`config.mk`:
```
export PLATFORM = ihp-sg13g2
export DESIGN_NAME = wb_mem_arbiter
export DESIGN_NICKNAME = d
export VERILOG_FILES = /design/src/rtl/params_pkg.sv /design/src/rtl/wb_mem_arbiter.sv
export SDC_FILE = /design/constraint.sdc
export NUM_CORES = 1
export LEC_CHECK = 0
export ABC_AREA = 1
export BUFFER_PORTS_ARGS = -buffer_cell sg13g2_buf_2
export CAP_MARGIN = 20
export CORE_UTILIZATION = 35
export CTS_CLUSTER_DIAMETER = 40
export DETAILED_ROUTE_END_ITERATION = 8
export PLACE_DENSITY_LB_ADDON = 0.1
export SLEW_MARGIN = 10
export SYNTH_ARGS = -nofsm -noshare
export SYNTH_HDL_FRONTEND = slang
export SYNTH_SLANG_ARGS = --single-unit
```
`constraint.sdc`:
```
create_clock -name clk_i -period 1.1 [get_ports clk_i]
set_input_delay 0.055 -clock clk_i [delete_from_list [all_inputs] [get_ports clk_i]]
set_output_delay 0.055 -clock clk_i [all_outputs]
set_load 0.02 [all_outputs]
```
`src/rtl/params_pkg.sv`:
```
// Shared types and defaults for the instruction/data Wishbone arbiter.
package params_pkg;

    // Arbiter sequencing: wait for a request, run one bus cycle for the
    // granted side, then spend one cycle reporting completion.
    typedef enum logic [1:0] {
        ARB_IDLE    = 2'd0,
        ARB_GRANT_I = 2'd1,
        ARB_GRANT_D = 2'd2,
        ARB_RESP    = 2'd3
    } arb_state_t;

    // Bus cycles allowed without ack/err before a transaction is aborted.
    localparam int unsigned ARB_TIMEOUT_DEFAULT = 255;

endpackage

```
`src/rtl/wb_mem_arbiter.sv`:
```
// Two-port (fetch / load-store) arbiter onto a single Wishbone B4 classic
// master. One transaction in flight at a time; all outputs are registered.
//
// Handshake: a side raises its req level with address/controls stable and
// holds it until its done pulse. done is a one-cycle pulse; err qualifies it
// and rdata is valid only in that cycle. A req still high in the cycle after
// done counts as a new request.
module wb_mem_arbiter
    import params_pkg::*;
#(
    parameter int unsigned TIMEOUT_CYCLES = ARB_TIMEOUT_DEFAULT
) (
    input  logic        clk_i,
    input  logic        rst_ni,

    input  logic        imem_req_i,
    input  logic [31:0] imem_addr_i,
    output logic [31:0] imem_rdata_o,
    output logic        imem_done_o,
    output logic        imem_err_o,

    input  logic        dmem_req_i,
    input  logic        dmem_we_i,
    input  logic [31:0] dmem_addr_i,
    input  logic [31:0] dmem_wdata_i,
    input  logic [3:0]  dmem_sel_i,
    output logic [31:0] dmem_rdata_o,
    output logic        dmem_done_o,
    output logic        dmem_err_o,

    output logic        wb_cyc_o,
    output logic        wb_stb_o,
    output logic        wb_we_o,
    output logic [31:0] wb_adr_o,
    output logic [31:0] wb_dat_o,
    output logic [3:0]  wb_sel_o,
    input  logic [31:0] wb_dat_i,
    input  logic        wb_ack_i,
    input  logic        wb_err_i,

    output logic        busy_o,
    output arb_state_t  state_o
);

    // Counter value seen in the last permitted GRANT cycle.
    localparam logic [15:0] TIMEOUT_LAST = 16'(TIMEOUT_CYCLES - 1);

    logic        last_grant_d;  // 1: data side won the most recent grant
    logic [15:0] timeout_cnt;
    logic        pick_d;
    logic        pick_i;
    logic        bus_ok;
    logic        bus_end;

    // Data wins when it asks alone, or when both ask and fetch was served last.
    assign pick_d  = dmem_req_i && (!imem_req_i || !last_grant_d);
    assign pick_i  = imem_req_i && !pick_d;
    // An error, even alongside ack, turns the cycle into a failure.
    assign bus_ok  = wb_ack_i && !wb_err_i;
    assign bus_end = wb_ack_i || wb_err_i || (timeout_cnt == TIMEOUT_LAST);

    // Arbiter FSM with registered bus and completion outputs.
    always_ff @(posedge clk_i) begin
        if (!rst_ni) begin
            state_o      <= ARB_IDLE;
            last_grant_d <= 1'b0;
            timeout_cnt  <= '0;
            busy_o       <= 1'b0;
            wb_cyc_o     <= 1'b0;
            wb_stb_o     <= 1'b0;
            wb_we_o      <= 1'b0;
            wb_adr_o     <= '0;
            wb_dat_o     <= '0;
            wb_sel_o     <= '0;
            imem_rdata_o <= '0;
            imem_done_o  <= 1'b0;
            imem_err_o   <= 1'b0;
            dmem_rdata_o <= '0;
            dmem_done_o  <= 1'b0;
            dmem_err_o   <= 1'b0;
        end else begin
            // Completion outputs are single-cycle pulses.
            imem_done_o  <= 1'b0;
            imem_err_o   <= 1'b0;
            imem_rdata_o <= '0;
            dmem_done_o  <= 1'b0;
            dmem_err_o   <= 1'b0;
            dmem_rdata_o <= '0;

            case (state_o)
                ARB_IDLE: begin
                    if (pick_d) begin
                        state_o      <= ARB_GRANT_D;
                        last_grant_d <= 1'b1;
                        timeout_cnt  <= '0;
                        busy_o       <= 1'b1;
                        wb_cyc_o     <= 1'b1;
                        wb_stb_o     <= 1'b1;
                        wb_we_o      <= dmem_we_i;
                        wb_adr_o     <= dmem_addr_i;
                        wb_dat_o     <= dmem_wdata_i;
                        wb_sel_o     <= dmem_sel_i;
                    end else if (pick_i) begin
                        state_o      <= ARB_GRANT_I;
                        last_grant_d <= 1'b0;
                        timeout_cnt  <= '0;
                        busy_o       <= 1'b1;
                        wb_cyc_o     <= 1'b1;
                        wb_stb_o     <= 1'b1;
                        wb_we_o      <= 1'b0;
                        wb_adr_o     <= imem_addr_i;
                        wb_dat_o     <= '0;
                        wb_sel_o     <= 4'hF;
                    end
                end

                ARB_GRANT_I, ARB_GRANT_D: begin
                    if (bus_end) begin
                        state_o  <= ARB_RESP;
                        wb_cyc_o <= 1'b0;
                        wb_stb_o <= 1'b0;
                        if (state_o == ARB_GRANT_D) begin
                            dmem_done_o  <= 1'b1;
                            dmem_err_o   <= !bus_ok;
                            dmem_rdata_o <= (bus_ok && !wb_we_o) ? wb_dat_i : '0;
                        end else begin
                            imem_done_o  <= 1'b1;
                            imem_err_o   <= !bus_ok;
                            imem_rdata_o <= bus_ok ? wb_dat_i : '0;
                        end
                    end else begin
                        timeout_cnt <= timeout_cnt + 16'd1;
                    end
                end

                ARB_RESP: begin
                    state_o <= ARB_IDLE;
                    busy_o  <= 1'b0;
                end

                default: begin
                    state_o <= ARB_IDLE;
                    busy_o  <= 1'b0;
                end
            endcase
        end
    end

endmodule

```
==> results by stage, run 1 <==
Timing:
- Hold is met by between 0.015 and 0.02 ns.
- The final worst slack is -0.0761 ns.
- Setup repair after global routing could not meet its margin everywhere.
- The count of pins over their slew limit is 0.
- Summed over all failing endpoints, the final setup total negative slack is -2.93 ns.
- The final count of hold timing violations was 0.
- For the finished layout, the period the worst path requires is ~1.2 ns.
- The largest clock skew in the final design is between 0.008 and 0.009 ns.
- The slew at the pin closest to its max-slew limit is 0.251 ns.
- The final critical path takes up 107% of the cycle.
- The max-fanout violation count is 1.
- Setup violations remaining at the end of the flow were counted as 78.
- Headroom to the max-slew limit came out at 90.0%.
- The timing-limited maximum frequency is roughly 850 MHz.

Floorplan:
- Across the placement rows, the number of tap cells is 0.
- The initial standard-cell utilization of the core is between 30% and 40%.
- During I/O placement, the number of pins put on the boundary was approximately 280.
- The overall die height is roughly 220 um.
- The floorplan step set the die width to 219 um.
- The number of rows created at floorplan is 48.
- The area of the core is 33,400 um2.
- The die covers approximately 48,000 um2.

Run status:
- The final reports fail on fanout limit, setup timing.
- The run finished, with violations left.

Synthesis:
- Among all flip-flop cells after synthesis, the most frequent one is sg13g2_dfrbpq_1.
- The number of cells produced by synthesis is 636.
- Summing the sequential cell areas from Yosys gives 65.1% of the chip area.
- The number of flip-flops and latches in the synthesized netlist is roughly 160.
- The combined area of all synthesized cells is 11,900 um2.
- The per-instance average area after synthesis is about 19 um2.
- After synthesis, the netlist uses 30 different library cells.
- For this run, the number of Yosys warnings is 1.

Clocking:
- In this run, CTS created clock tree buffers numbering 49.
- The clock reaches the later pin of the worst-skew pair after about 0.37 ns.
- The clock transition at the registers of the reported paths is around 0.03 ns.
- The maximum root-to-sink buffer count is 3.
- The clock sink count is approximately 160.
- The root cell of the clock tree is sg13g2_buf_8.
- The H-tree depth is 5.
- The clock tree from TritonCTS is done.

Placed design:
- The count of buffers from port buffering is between 200 and 300.
- The placement-stage worst setup slack is -0.0775 ns.
- The placed standard-cell area is between 15,000 and 20,000 um2.
- The post-detailed-placement half-perimeter wirelength is 23.5 mm.
- Once placement completed, the tool counted placed cells totaling 1,149.
- Routability-driven placement finished with a final weighted congestion of approximately 0.59.

Setup path:
- The critical path goes through buf_1, nand2_1, nor3_2, nand3_1, nor2b_2, nand3_1, nor2b_2, nand3_1, nor2b_2.
- The peak per-stage delay on the critical path is around 0.18 ns.
- The launch point of the worst reg-to-reg path is timeout_cnt[5]$_SDFFE_PN0P_.
- The cell with the biggest individual delay on the critical path is sg13g2_dfrbpq_1.
- Data on the critical path arrives at its endpoint at ~1.4 ns.
- The critical path is of the reg -> reg type.
- The critical-path maximum fanout is 2.
- STA classifies the critical path startpoint as a flop.
- In this run the worst setup path begins at timeout_cnt[5]$_SDFFE_PN0P_.
- STA classifies the critical path endpoint as a flop.
- Data on the critical path is required at its endpoint by 1.35 ns.

Job:
- The max-capacitance violation count is 0.

Detailed routing:
- The average wire length per cell after detail routing is roughly 24 um.
- For this run, design rule violations remaining after detail routing come to 0.
- The total detailed-routing wirelength is 33.1 mm.
- Once detail routing completed, the nets flagged for antenna violations numbered 0.
- In the routed layout, each cell is associated on average with a via count of about 4.8.
- The first routing iteration left 261 violations.
- The via count is between 6,000 and 7,000.
- The number of detailed-route iterations in the first pass is 4.

Global routing:
- For this run the aggregate overflow at the end of global routing stands at 0.
- The pin count of the biggest net entering global routing is 17.
- The first global-routing pass estimated around 48 mm of wire.
- Global routing consumed, over all layers together, 8.90% of the routing resources.
- The via count of the first global-routing pass is around 7,000.
- The initial antenna violation count is 0.

Power and ir drop:
- The peak supply drop is roughly 19 mV.
- Summing internal, switching and leakage power gives around 18 mW.
- Summed over all cells, the static leakage comes to 959 nW.
- For this design the ratio of total power to cell area is 844 nW/um2.

Layout:
- Leaving out fill and tap cells, the most frequent cell in the layout is sg13g2_buf_2.
- The repair_antennas step left the layout with diodes totalling 0.
- The finished cells cover 21,200 um2.
- The final-stage net count is about 1,500.
- Fill cells in the final layout number 1,618.
- The count of cells in the finished layout, fillers not included, comes to around 1,400.
- Of the cells placed in the final design, the portion with a size suffix greater than 1 is 38.7%.
- The area overhead of the layout relative to synthesis is 78.4%.
- In the layout the commonest cells are sg13g2_buf_2, sg13g2_tiehi, sg13g2_dfrbpq_1.
- Cells fill between 60% and 70% of the core in the end.

Min path:
- In this run the most critical hold path is launched from rst_ni.
- The path class of the lowest-slack min-delay path is in -> reg.
synthesized netlist by cell type, types with 3 or more instances:
library cell     count  area [um2]
sg13g2_dfrbpq_1    158        7740
sg13g2_nor2_1       82         595
sg13g2_o21ai_1      70         635
sg13g2_nand2_1      58         421
sg13g2_inv_1        52         283
sg13g2_nor2_2       38         414
sg13g2_nor3_1       36         327
sg13g2_a22oi_1      33         358
sg13g2_a21oi_1      21         191
sg13g2_buf_1        21         152
sg13g2_nand3_1      10        90.7
sg13g2_buf_2         9        81.6
sg13g2_nand2_2       7        76.2
sg13g2_buf_4         6        87.1
sg13g2_buf_8         5         118
sg13g2_inv_2         5        36.3
sg13g2_nor2b_2       5        63.5
sg13g2_nor2b_1       4        36.3
sg13g2_nand2b_1      3        27.2
sg13g2_nand4_1       3        32.7
layout make-up:
cell class                 instances  area (um2)  share of cell area (%)
sequential                       158        7750                    36.5
timing repair buffer             554        6690                    31.5
inverter                          58         337                    1.59
clock inverter                     2        10.9                  0.0513
tie                              158        1150                    5.41
clock buffer                      50        1510                    7.13
multi-input combinational        378        3760                    17.7
critical path: cells and delay by family, from the launching register on:
| kind | cells | cell delay, ns |
|---|---|---|
| simple gates | 8 | 0.81 |
| buf+inv | 1 | 0.08 |
| flops | 1 | 0.18 |
routing by layer:
metal	global-route usage, %	wire (um)	up-vias
Metal1	-	-	3495
Metal2	21.6	17000	2856
Metal3	14.5	15000	129
Metal4	0.220	1050	0
Metal5	0	0	-
state kept, by name (all words and copies together) (netlist names):
register / count
dmem_rdata_o: 32
imem_rdata_o: 32
wb_adr_o: 32
wb_dat_o: 32
timeout_cnt: 16
wb_sel_o: 4
state_o: 2
busy_o: 1
dmem_done_o: 1
dmem_err_o: 1
imem_done_o: 1
imem_err_o: 1
last_grant_d: 1
wb_stb_o: 1
wb_we_o: 1
repair_timing:
| action | 4_1_cts | 5_1_grt |
|---|---|---|
| setup endpoints to repair | 98 | 141 |
| hold endpoints to repair | 134 | 2 |
| pin swaps | 6 | 13 |
| resized for setup | 57 | 78 |
| setup buffers | 15 | 12 |
| hold buffers | 133 | 1 |
report_power, final:
part	total (mW)	internal [mW]	switching, mW
Combinational	3.02	1.54	1.48
Clock	6.28	4.32	1.96
Sequential	8.60	8.43	0.172
Total	17.9	14.3	3.61
worst paths after layout:
check | to | slack [ns] | cells past startpoint
setup reg to reg | timeout_cnt[13]$_SDFFE_PN0P_ | -0.08 | 9
hold reg to reg | wb_adr_o[15]$_SDFFE_PN0P_ | 0.28 | 2
setup / recovery | timeout_cnt[13]$_SDFFE_PN0P_ | -0.08 | 9
hold / removal | timeout_cnt[15]$_SDFFE_PN0P_ | 0.02 | 4
cell families after synthesis:
group                  Yosys count  share of synthesized area (%)
AO/OA/AOI/OAI                  125                           10.1
XOR/XNOR                         1                          0.122
buffers and inverters           99                           6.47
flip-flops                     158                           65.1
other                            1                         0.0610
AND/OR/NAND/NOR                252                           18.2
No activity file was read; power rests on OpenSTA's default activity.
==> run 2, diff against run 1 <==
==> constraint.sdc (replaced) <==
create_clock -name clk_i -period 1.2 [get_ports clk_i]
set_input_delay 0.06 -clock clk_i [delete_from_list [all_inputs] [get_ports clk_i]]
set_output_delay 0.06 -clock clk_i [all_outputs]
set_load 0.02 [all_outputs]
==> results by stage, run 2 (synthesis results as in run 1) <==
Timing:
- The time the worst path needs with I/O delays and setup is ~1.2 ns.
- The final setup violation count is 14.
- After layout, the worst setup slack is -0.0205 ns.
- The final total negative setup slack is -0.126 ns.
- The final count of hold timing violations came to 0.
- Setup repair after global routing could not meet its margin everywhere.
- The part of the cycle the worst path needs is 102%.
- The worst pin sits at a relative slew slack of between 90% and 100%.
- The timing-limited maximum frequency is between 800 and 900 MHz.
- The count of pins over their slew limit is 0.
- The largest clock skew in the final design is between 0.005 and 0.006 ns.
- The max-fanout violation count came to 1.
- The slew at the pin closest to its max-slew limit is around 0.25 ns.

Placed design:
- The number of cells in the design after placement is about 1,100.
- The placed standard-cell area is 16,100 um2.
- In this run the tool buffered the top-level ports with 280 buffer cells.
- The last weighted congestion value of the routability-driven placer is approximately 0.59.
- The HPWL after detailed placement is roughly 24 mm.

Floorplan:
- In this run the vertical extent of the chip is ~220 um.
- The number of rows created at floorplan is 48.
- The initial standard-cell utilization of the core is between 30% and 40%.
- The number of tap instances is 0.
- Pin placement for this block handled approximately 280 I/O pins.
- After floorplanning, the core was sized to cover about 33,000 um2.
- The die width is 219 um.
- The die covers ~48,000 um2.

Power and ir drop:
- In this run the power density over the cells is around 780 nW/um2.
- Across the VDD grid, the largest voltage drop is 20.0 mV.
- The leakage power figure is 983 nW.

Setup path:
- The arrival time at the worst endpoint is 1.47 ns.
- The critical path data required time is between 1 and 1.5 ns.
- Along the worst path, the maximum fanout reaches 5.
- The startpoint class of the critical path is a flop.
- The category of the most critical setup path is reg -> reg.
- STA classifies the critical path endpoint as a flop.

Clocking:
- The clock sink count is roughly 160.
- The H-tree generated during clock tree synthesis spans 5 levels.
- The root buffer cell chosen for the clock tree is sg13g2_buf_8.
- Counting along the longest clock path gives a buffer depth of 3.
- The clock transition at the registers of the reported paths is 0.02 ns.
- The clock tree from TritonCTS is done.
- The number of CTS-inserted buffers is approximately 50.
- The clock network latency to the later pin of the worst-skew pair is 0.37 ns.

Layout:
- The sequential cells in the finished layout cover a total of between 7000 and 8000 um2.
- From synthesis to final layout, the design area changed by 71.9%.
- The library cell used most frequently in the layout, excluding fill and tap cells, is sg13g2_buf_2.
- The layout has between 1,500 and 2,000 filler cells.
- The final-stage net count is approximately 1,500.
- At the end of the flow the core is filled with cells to about 60%.
- The share of post-route cells with drive strength above 1 is 36.2%.
- Summing all multi-input logic gate instances after layout gives roughly 3700 um2.
- The total inserted antenna cells is 0.
- The finished cells cover just over 20,000 um2.
- The library cells used most frequently in the layout, excluding fill and tap cells, are sg13g2_buf_2, sg13g2_tiehi, sg13g2_dfrbpq_1.
- The number of cells in the finished layout apart from fillers is roughly 1,300.

Detailed routing:
- The via density per instance is about 4.8.
- For this block, the routed nets add up to 32.4 mm of wire.
- The average wire length per cell after detail routing is 24.5 um.
- The first TritonRoute pass finished after 4 iterations.
- The DRC violation count after routing is 0.
- In this run, the number of DRC markers left after iteration 0 of detailed routing was roughly 220.
- For this block, the via count after detailed routing is 6,322.
- The residual antenna-violating net count after detailed routing is 0.

Global routing:
- The initial antenna violation count is 0.
- The final global-route overflow total is 0.
- The first-pass GRT wire length is between 40 and 50 mm.
- The pin count of the biggest net entering global routing is 17.
- Across every metal layer, demand over resource in global routing totals slightly below 9%.
- The via count of the first global-routing pass was 6,854.

Run status:
- The flow ran to the end, but the final reports show violations.
- The checks that failed: fanout limit, setup timing.

Job:
- The tool flagged a number of max-cap violations equal to 0.

Min path:
- In this run the worst hold path is classified as in -> reg.
## run 2: cell count changes in the layout (fill, tap and decap cells not counted), sizes merged
| cell | change |
|---|---|
| buf | -34 |
## run 2: layer usage
| layer | wire length [um] | GRT usage [%] | vias up |
|---|---|---|---|
| Metal5 | 0 | 0 | - |
| Metal2 | 16500 | 21.0 | 2796 |
| Metal3 | 14800 | 14.7 | 100 |
| Metal1 | - | - | 3426 |
| Metal4 | 1040 | 0.357 | 0 |
## run 2: path summary, 6_finish.rpt
path / slack, ns / to / startpoint / cells past startpoint
setup reg to reg: -0.02 / dmem_rdata_o[10]$_SDFF_PN0_ / timeout_cnt[7]$_SDFFE_PN0P_ / 11
setup / recovery: -0.02 / dmem_rdata_o[10]$_SDFF_PN0_ / timeout_cnt[7]$_SDFFE_PN0P_ / 11
hold reg to reg: 0.28 / wb_adr_o[3]$_SDFFE_PN0P_ / wb_adr_o[3]$_SDFFE_PN0P_ / 2
hold / removal: 0.05 / imem_rdata_o[8]$_SDFF_PP0_ / wb_ack_i / 4
## run 2: per-stage QoR
| stage | worst slack (ns) | power, mW | hold slack [ns] |
|---|---|---|---|
| floorplan | 0.0536 | 8.90 | 0.156 |
| global placement | 0.00419 | 9.84 | 0.226 |
| detailed placement | -0.0122 | 9.85 | 0.228 |
| CTS | -0.0125 | 15.9 | 0.0358 |
| global route | -0.128 | 16.5 | 0.0308 |
| finish | -0.0205 | 16.0 | 0.0453 |
## run 2: area by class of cell
class                      count  share of cell area (%)
multi-input combinational    378                    18.0
tie                          158                    5.61
timing repair buffer         521                    29.5
clock inverter                 2                  0.0533
inverter                      58                    1.62
sequential                   158                    37.9
clock buffer                  49                    7.36
## run 2: critical path: stages (launching register included)
cell and delay [ns]:
sg13g2_dfrbpq_2 0.18, sg13g2_nand4_1 0.17, sg13g2_nor2_2 0.10, sg13g2_nand2_2 0.06
sg13g2_and2_2 0.09, sg13g2_nor2_2 0.08, sg13g2_nand2_2 0.08, sg13g2_inv_4 0.03
sg13g2_nand2_2 0.06, sg13g2_buf_4 0.10, sg13g2_buf_4 0.09, sg13g2_nor2_2 0.05
## run 2: where the power goes
| part | internal (mW) | total, mW | switching [mW] |
|---|---|---|---|
| registers | 7.72 | 7.87 | 0.152 |
| clock network | 3.95 | 5.71 | 1.75 |
| logic | 1.11 | 2.39 | 1.28 |
## run 2: timing repair
action | 4_1_cts | 5_1_grt
hold buffers | 134 | 0
hold endpoints to repair | 133 | 0
endpoints found under the setup margin | 35 | 108
gates cloned | 0 | 0
setup buffers | 6 | 9
pin swaps | 1 | 12
gates resized for setup | 4 | 75
==> run 3, diff against run 2 <==
--- a/config.mk
+++ b/config.mk
@@ -12,6 +12,7 @@
 export CTS_CLUSTER_DIAMETER = 40
 export DETAILED_ROUTE_END_ITERATION = 8
 export PLACE_DENSITY_LB_ADDON = 0.1
+export RECOVER_POWER = 100
 export SLEW_MARGIN = 10
 export SYNTH_ARGS = -nofsm -noshare
 export SYNTH_HDL_FRONTEND = slang
==> results by stage, run 3 (synthesis results as in run 1) <==
Global routing:
- The first global-routing pass estimated between 40 and 50 mm of wire.
- The pin count of the biggest net entering global routing is 17.
- The initial antenna violation count is 0.
- The Metal2 track demand over resource is a little over a fifth.
- The global routing stage identified its most utilized layer as Metal2.
- Global routing consumed, on the Metal3 layer, about 15% of the routing resources.
- The global-route total usage across every layer is under 10%.
- Global routing finished with a remaining overflow of 0.
- The via count of the first global-routing pass is 6,854.
- The Metal4 routing resource usage after global routing is less than 1%.

Placed design:
- The count of buffers added on input and output ports is 280.
- The number of placed instances, taps included, is between 1,000 and 1,500.
- The placement-stage worst setup slack is -0.0122 ns.
- Once placement finished, the instance area stood at 16,100 um2.
- Detailed placement ended at an HPWL of between 20 and 25 mm.
- The last weighted congestion value of the routability-driven placer is about 0.59.

Clocking:
- Clock tree synthesis selected as its root buffer the cell sg13g2_buf_8.
- In this run the number of H-tree levels came out at 5.
- The clock network latency to the later pin of the worst-skew pair is approximately 0.37 ns.
- Clock-pin slew was measured on the worst setup and hold paths at 0.02 ns.
- The maximum root-to-sink buffer count is 3.
- TritonCTS built the clock tree.
- The number of CTS-inserted buffers is 49.
- Clock tree synthesis found a total of between 150 and 200 sinks.

Timing:
- Setup repair after global routing could not meet its margin everywhere.
- The final count of hold timing violations came to 0.
- Timing would allow up to a little over 800 MHz.
- The time the worst path needs with I/O delays and setup is between 1 and 1.5 ns.
- Adding up every negative setup slack in the final design gives -0.0756 ns.
- The max-fanout violation count is 1.
- Setup violations remaining at the end of the flow were counted as 13.
- Once routing completed, OpenROAD measured the worst setup slack at -0.0150 ns.
- The count of pins over their slew limit was 0.
- The slew at the pin closest to its max-slew limit is about 0.25 ns.
- For the final database, setup skew stands at around 0.0097 ns.
- The part of the cycle the worst path needs is 101%.
- In this run the tightest slew margin relative to its limit is 90.2%.

Layout:
- After routing the design area is approximately 20,000 um2.
- The sequential cells in the finished layout cover a total of 7740 um2.
- The most common cell after layout, fill and taps aside is sg13g2_buf_1.
- The area growth from synthesis to layout is 69.1%.
- Of the cells placed in the final design, the portion with a size suffix greater than 1 is about a quarter.
- The filler cells instantiated in the layout total 1,779.
- The total inserted antenna cells is 0.
- The area of the multi-input gates is between 3000 and 4000 um2.
- After the flow finishes, the layout carries non-filler instances totaling between 1,000 and 1,500.
- In the layout the commonest cells are sg13g2_buf_1, sg13g2_tiehi, sg13g2_dfrbpq_1.
- The final-stage net count is between 1,000 and 1,500.

Setup path:
- The cell with the biggest individual delay on the critical path is sg13g2_dfrbpq_2.
- The largest single stage delay on the critical path is around 0.18 ns.
- The launch point of the worst reg-to-reg path is timeout_cnt[7]$_SDFFE_PN0P_.
- In this run the critical register-to-register path is captured at dmem_rdata_o[10]$_SDFF_PN0_.
- Of all nets on the critical path, the largest fanout is 5.
- STA classifies the critical path endpoint as a flop.
- The number of cells on the worst reg-to-reg path is 11.
- The worst setup path is launched from a flop.
- The critical path in this run is classified as reg -> reg.
- STA puts the critical path data required time at roughly 1.5 ns.
- The worst path buffer plus inverter count is 3.
- STA puts the critical path data arrival time at between 1 and 1.5 ns.
- The kind of cell with the highest combined delay along the critical path is simple AND/OR/NAND/NOR gates.
- Walking the worst path, the cells encountered are nand4_1, nor2_2, nand2_2, and2_2, nor2_2, nand2_2, inv_4, nand2_2, buf_4, buf_4, nor2_2.
- The worst setup slack for register-to-register paths is -0.01 ns.
- Tracing the worst setup path back leads to its startpoint at timeout_cnt[7]$_SDFFE_PN0P_.

Detailed routing:
- After detailed routing, the total wire length is approximately 32 mm.
- The DRC marker count from the first detailed-route iteration is around 220.
- Dividing the detail-routed wire length by the instance count gives about 24 um.
- The DRC violation count after routing is 0.
- The first detailed-routing pass took 4 iterations.
- The via count is 6,333.
- The detail route stage leaves a number of antenna-violating nets equal to 0.
- Using the TritonRoute via totals, the vias-per-cell ratio works out to about 4.8.

Job:
- The max-capacitance violation count is 0.

Run status:
- The final reports fail on fanout limit, setup timing.
- The flow ran to the end, but the final reports show violations.

Power and ir drop:
- The power density relative to cell area is between 700 and 800 nW/um2.
- The final total power is about 16 mW.
- The leakage power figure is slightly below 1000 nW.
- The worst-case IR drop observed on VDD is 17.6 mV.

Floorplan:
- The overall die height is about 220 um.
- The total die area is 48,100 um2.
- The floorplan step defined a core boundary enclosing ~33,000 um2.
- Pin placement for this block handled roughly 280 I/O pins.
- For this configuration, the core starts out at a cell density of between 30% and 40%.
- The number of tap instances is 0.
- In this run the core area contains 48 standard-cell rows.
- The die is roughly 220 um wide.

Min path:
- The path with the worst hold slack has its endpoint at imem_rdata_o[8]$_SDFF_PP0_.
- The path class of the lowest-slack min-delay path is in -> reg.
- In this run the most critical hold path is launched from wb_ack_i.
- The number of cells on the worst hold path is 4.
==> run 3: changes by cell type in the layout (fill, tap and decap cells not counted) <==
cell | before | now
sg13g2_buf_1 | 68 | 212
sg13g2_buf_8 | 45 | 40
sg13g2_nor2_1 | 74 | 75
sg13g2_buf_4 | 11 | 12
sg13g2_nor2_2 | 46 | 45
sg13g2_buf_2 | 290 | 150
==> run 3: how the worst max path moves through the flow <==
| stage | to | slack [ns] | depth (start not counted) |
|---|---|---|---|
| after global routing | dmem_rdata_o[3]$_SDFF_PN0_ | -0.13 | 11 |
| after detailed placement | imem_rdata_o[12]$_SDFF_PP0_ | -0.01 | 9 |
| final | dmem_rdata_o[10]$_SDFF_PN0_ | -0.01 | 11 |
| after global placement | imem_rdata_o[16]$_SDFF_PP0_ | 0.004 | 9 |
| after CTS | dmem_rdata_o[10]$_SDFF_PN0_ | -0.01 | 11 |
| after floorplan | timeout_cnt[13]$_SDFFE_PN0P_ | 0.05 | 8 |
==> run 3: cell type report <==
cell class | instances | share of cell area [%]
clock buffers | 49 | 7.48
clock inverters | 2 | 0.0541
inverters | 58 | 1.64
multi-input cells | 378 | 18.3
flip-flops and latches | 158 | 38.5
tie cells | 158 | 5.70
repair buffers | 521 | 28.3
==> run 3: per-layer routing <==
| layer | wire [um] | up-vias |
|---|---|---|
| Metal1 | - | 3423 |
| Metal5 | 0 | - |
| Metal4 | 977 | 0 |
| Metal2 | 16500 | 2793 |
| Metal3 | 14800 | 117 |
==> run 3: per-stage QoR <==
stage	hold slack [ns]	util (%)
floorplan	0.156	-
global placement	0.226	48.2
detailed placement	0.228	48.2
CTS	0.0358	59.6
global route	0.0308	60.3
finish	0.0481	60.3
==> run 3: tightest hold or removal path: cells and delay by family <==
kind          cells  cell delay [ns]
buf+inv           2             0.21
simple gates      2             0.12
==> run 3: power by group <==
| part | switching (mW) | internal, mW |
|---|---|---|
| Combinational | 1.27 | 0.978 |
| Clock | 1.76 | 3.95 |
| Sequential | 0.146 | 7.72 |
| Total | 3.17 | 12.7 |
==> run 3: repair_timing <==
item,4_1_cts,5_1_grt
setup buffers,6,9
resized for setup,4,75
endpoints found under the hold margin,133,0
hold buffers,134,0
endpoints found under the setup margin,35,108
pin swaps,1,12
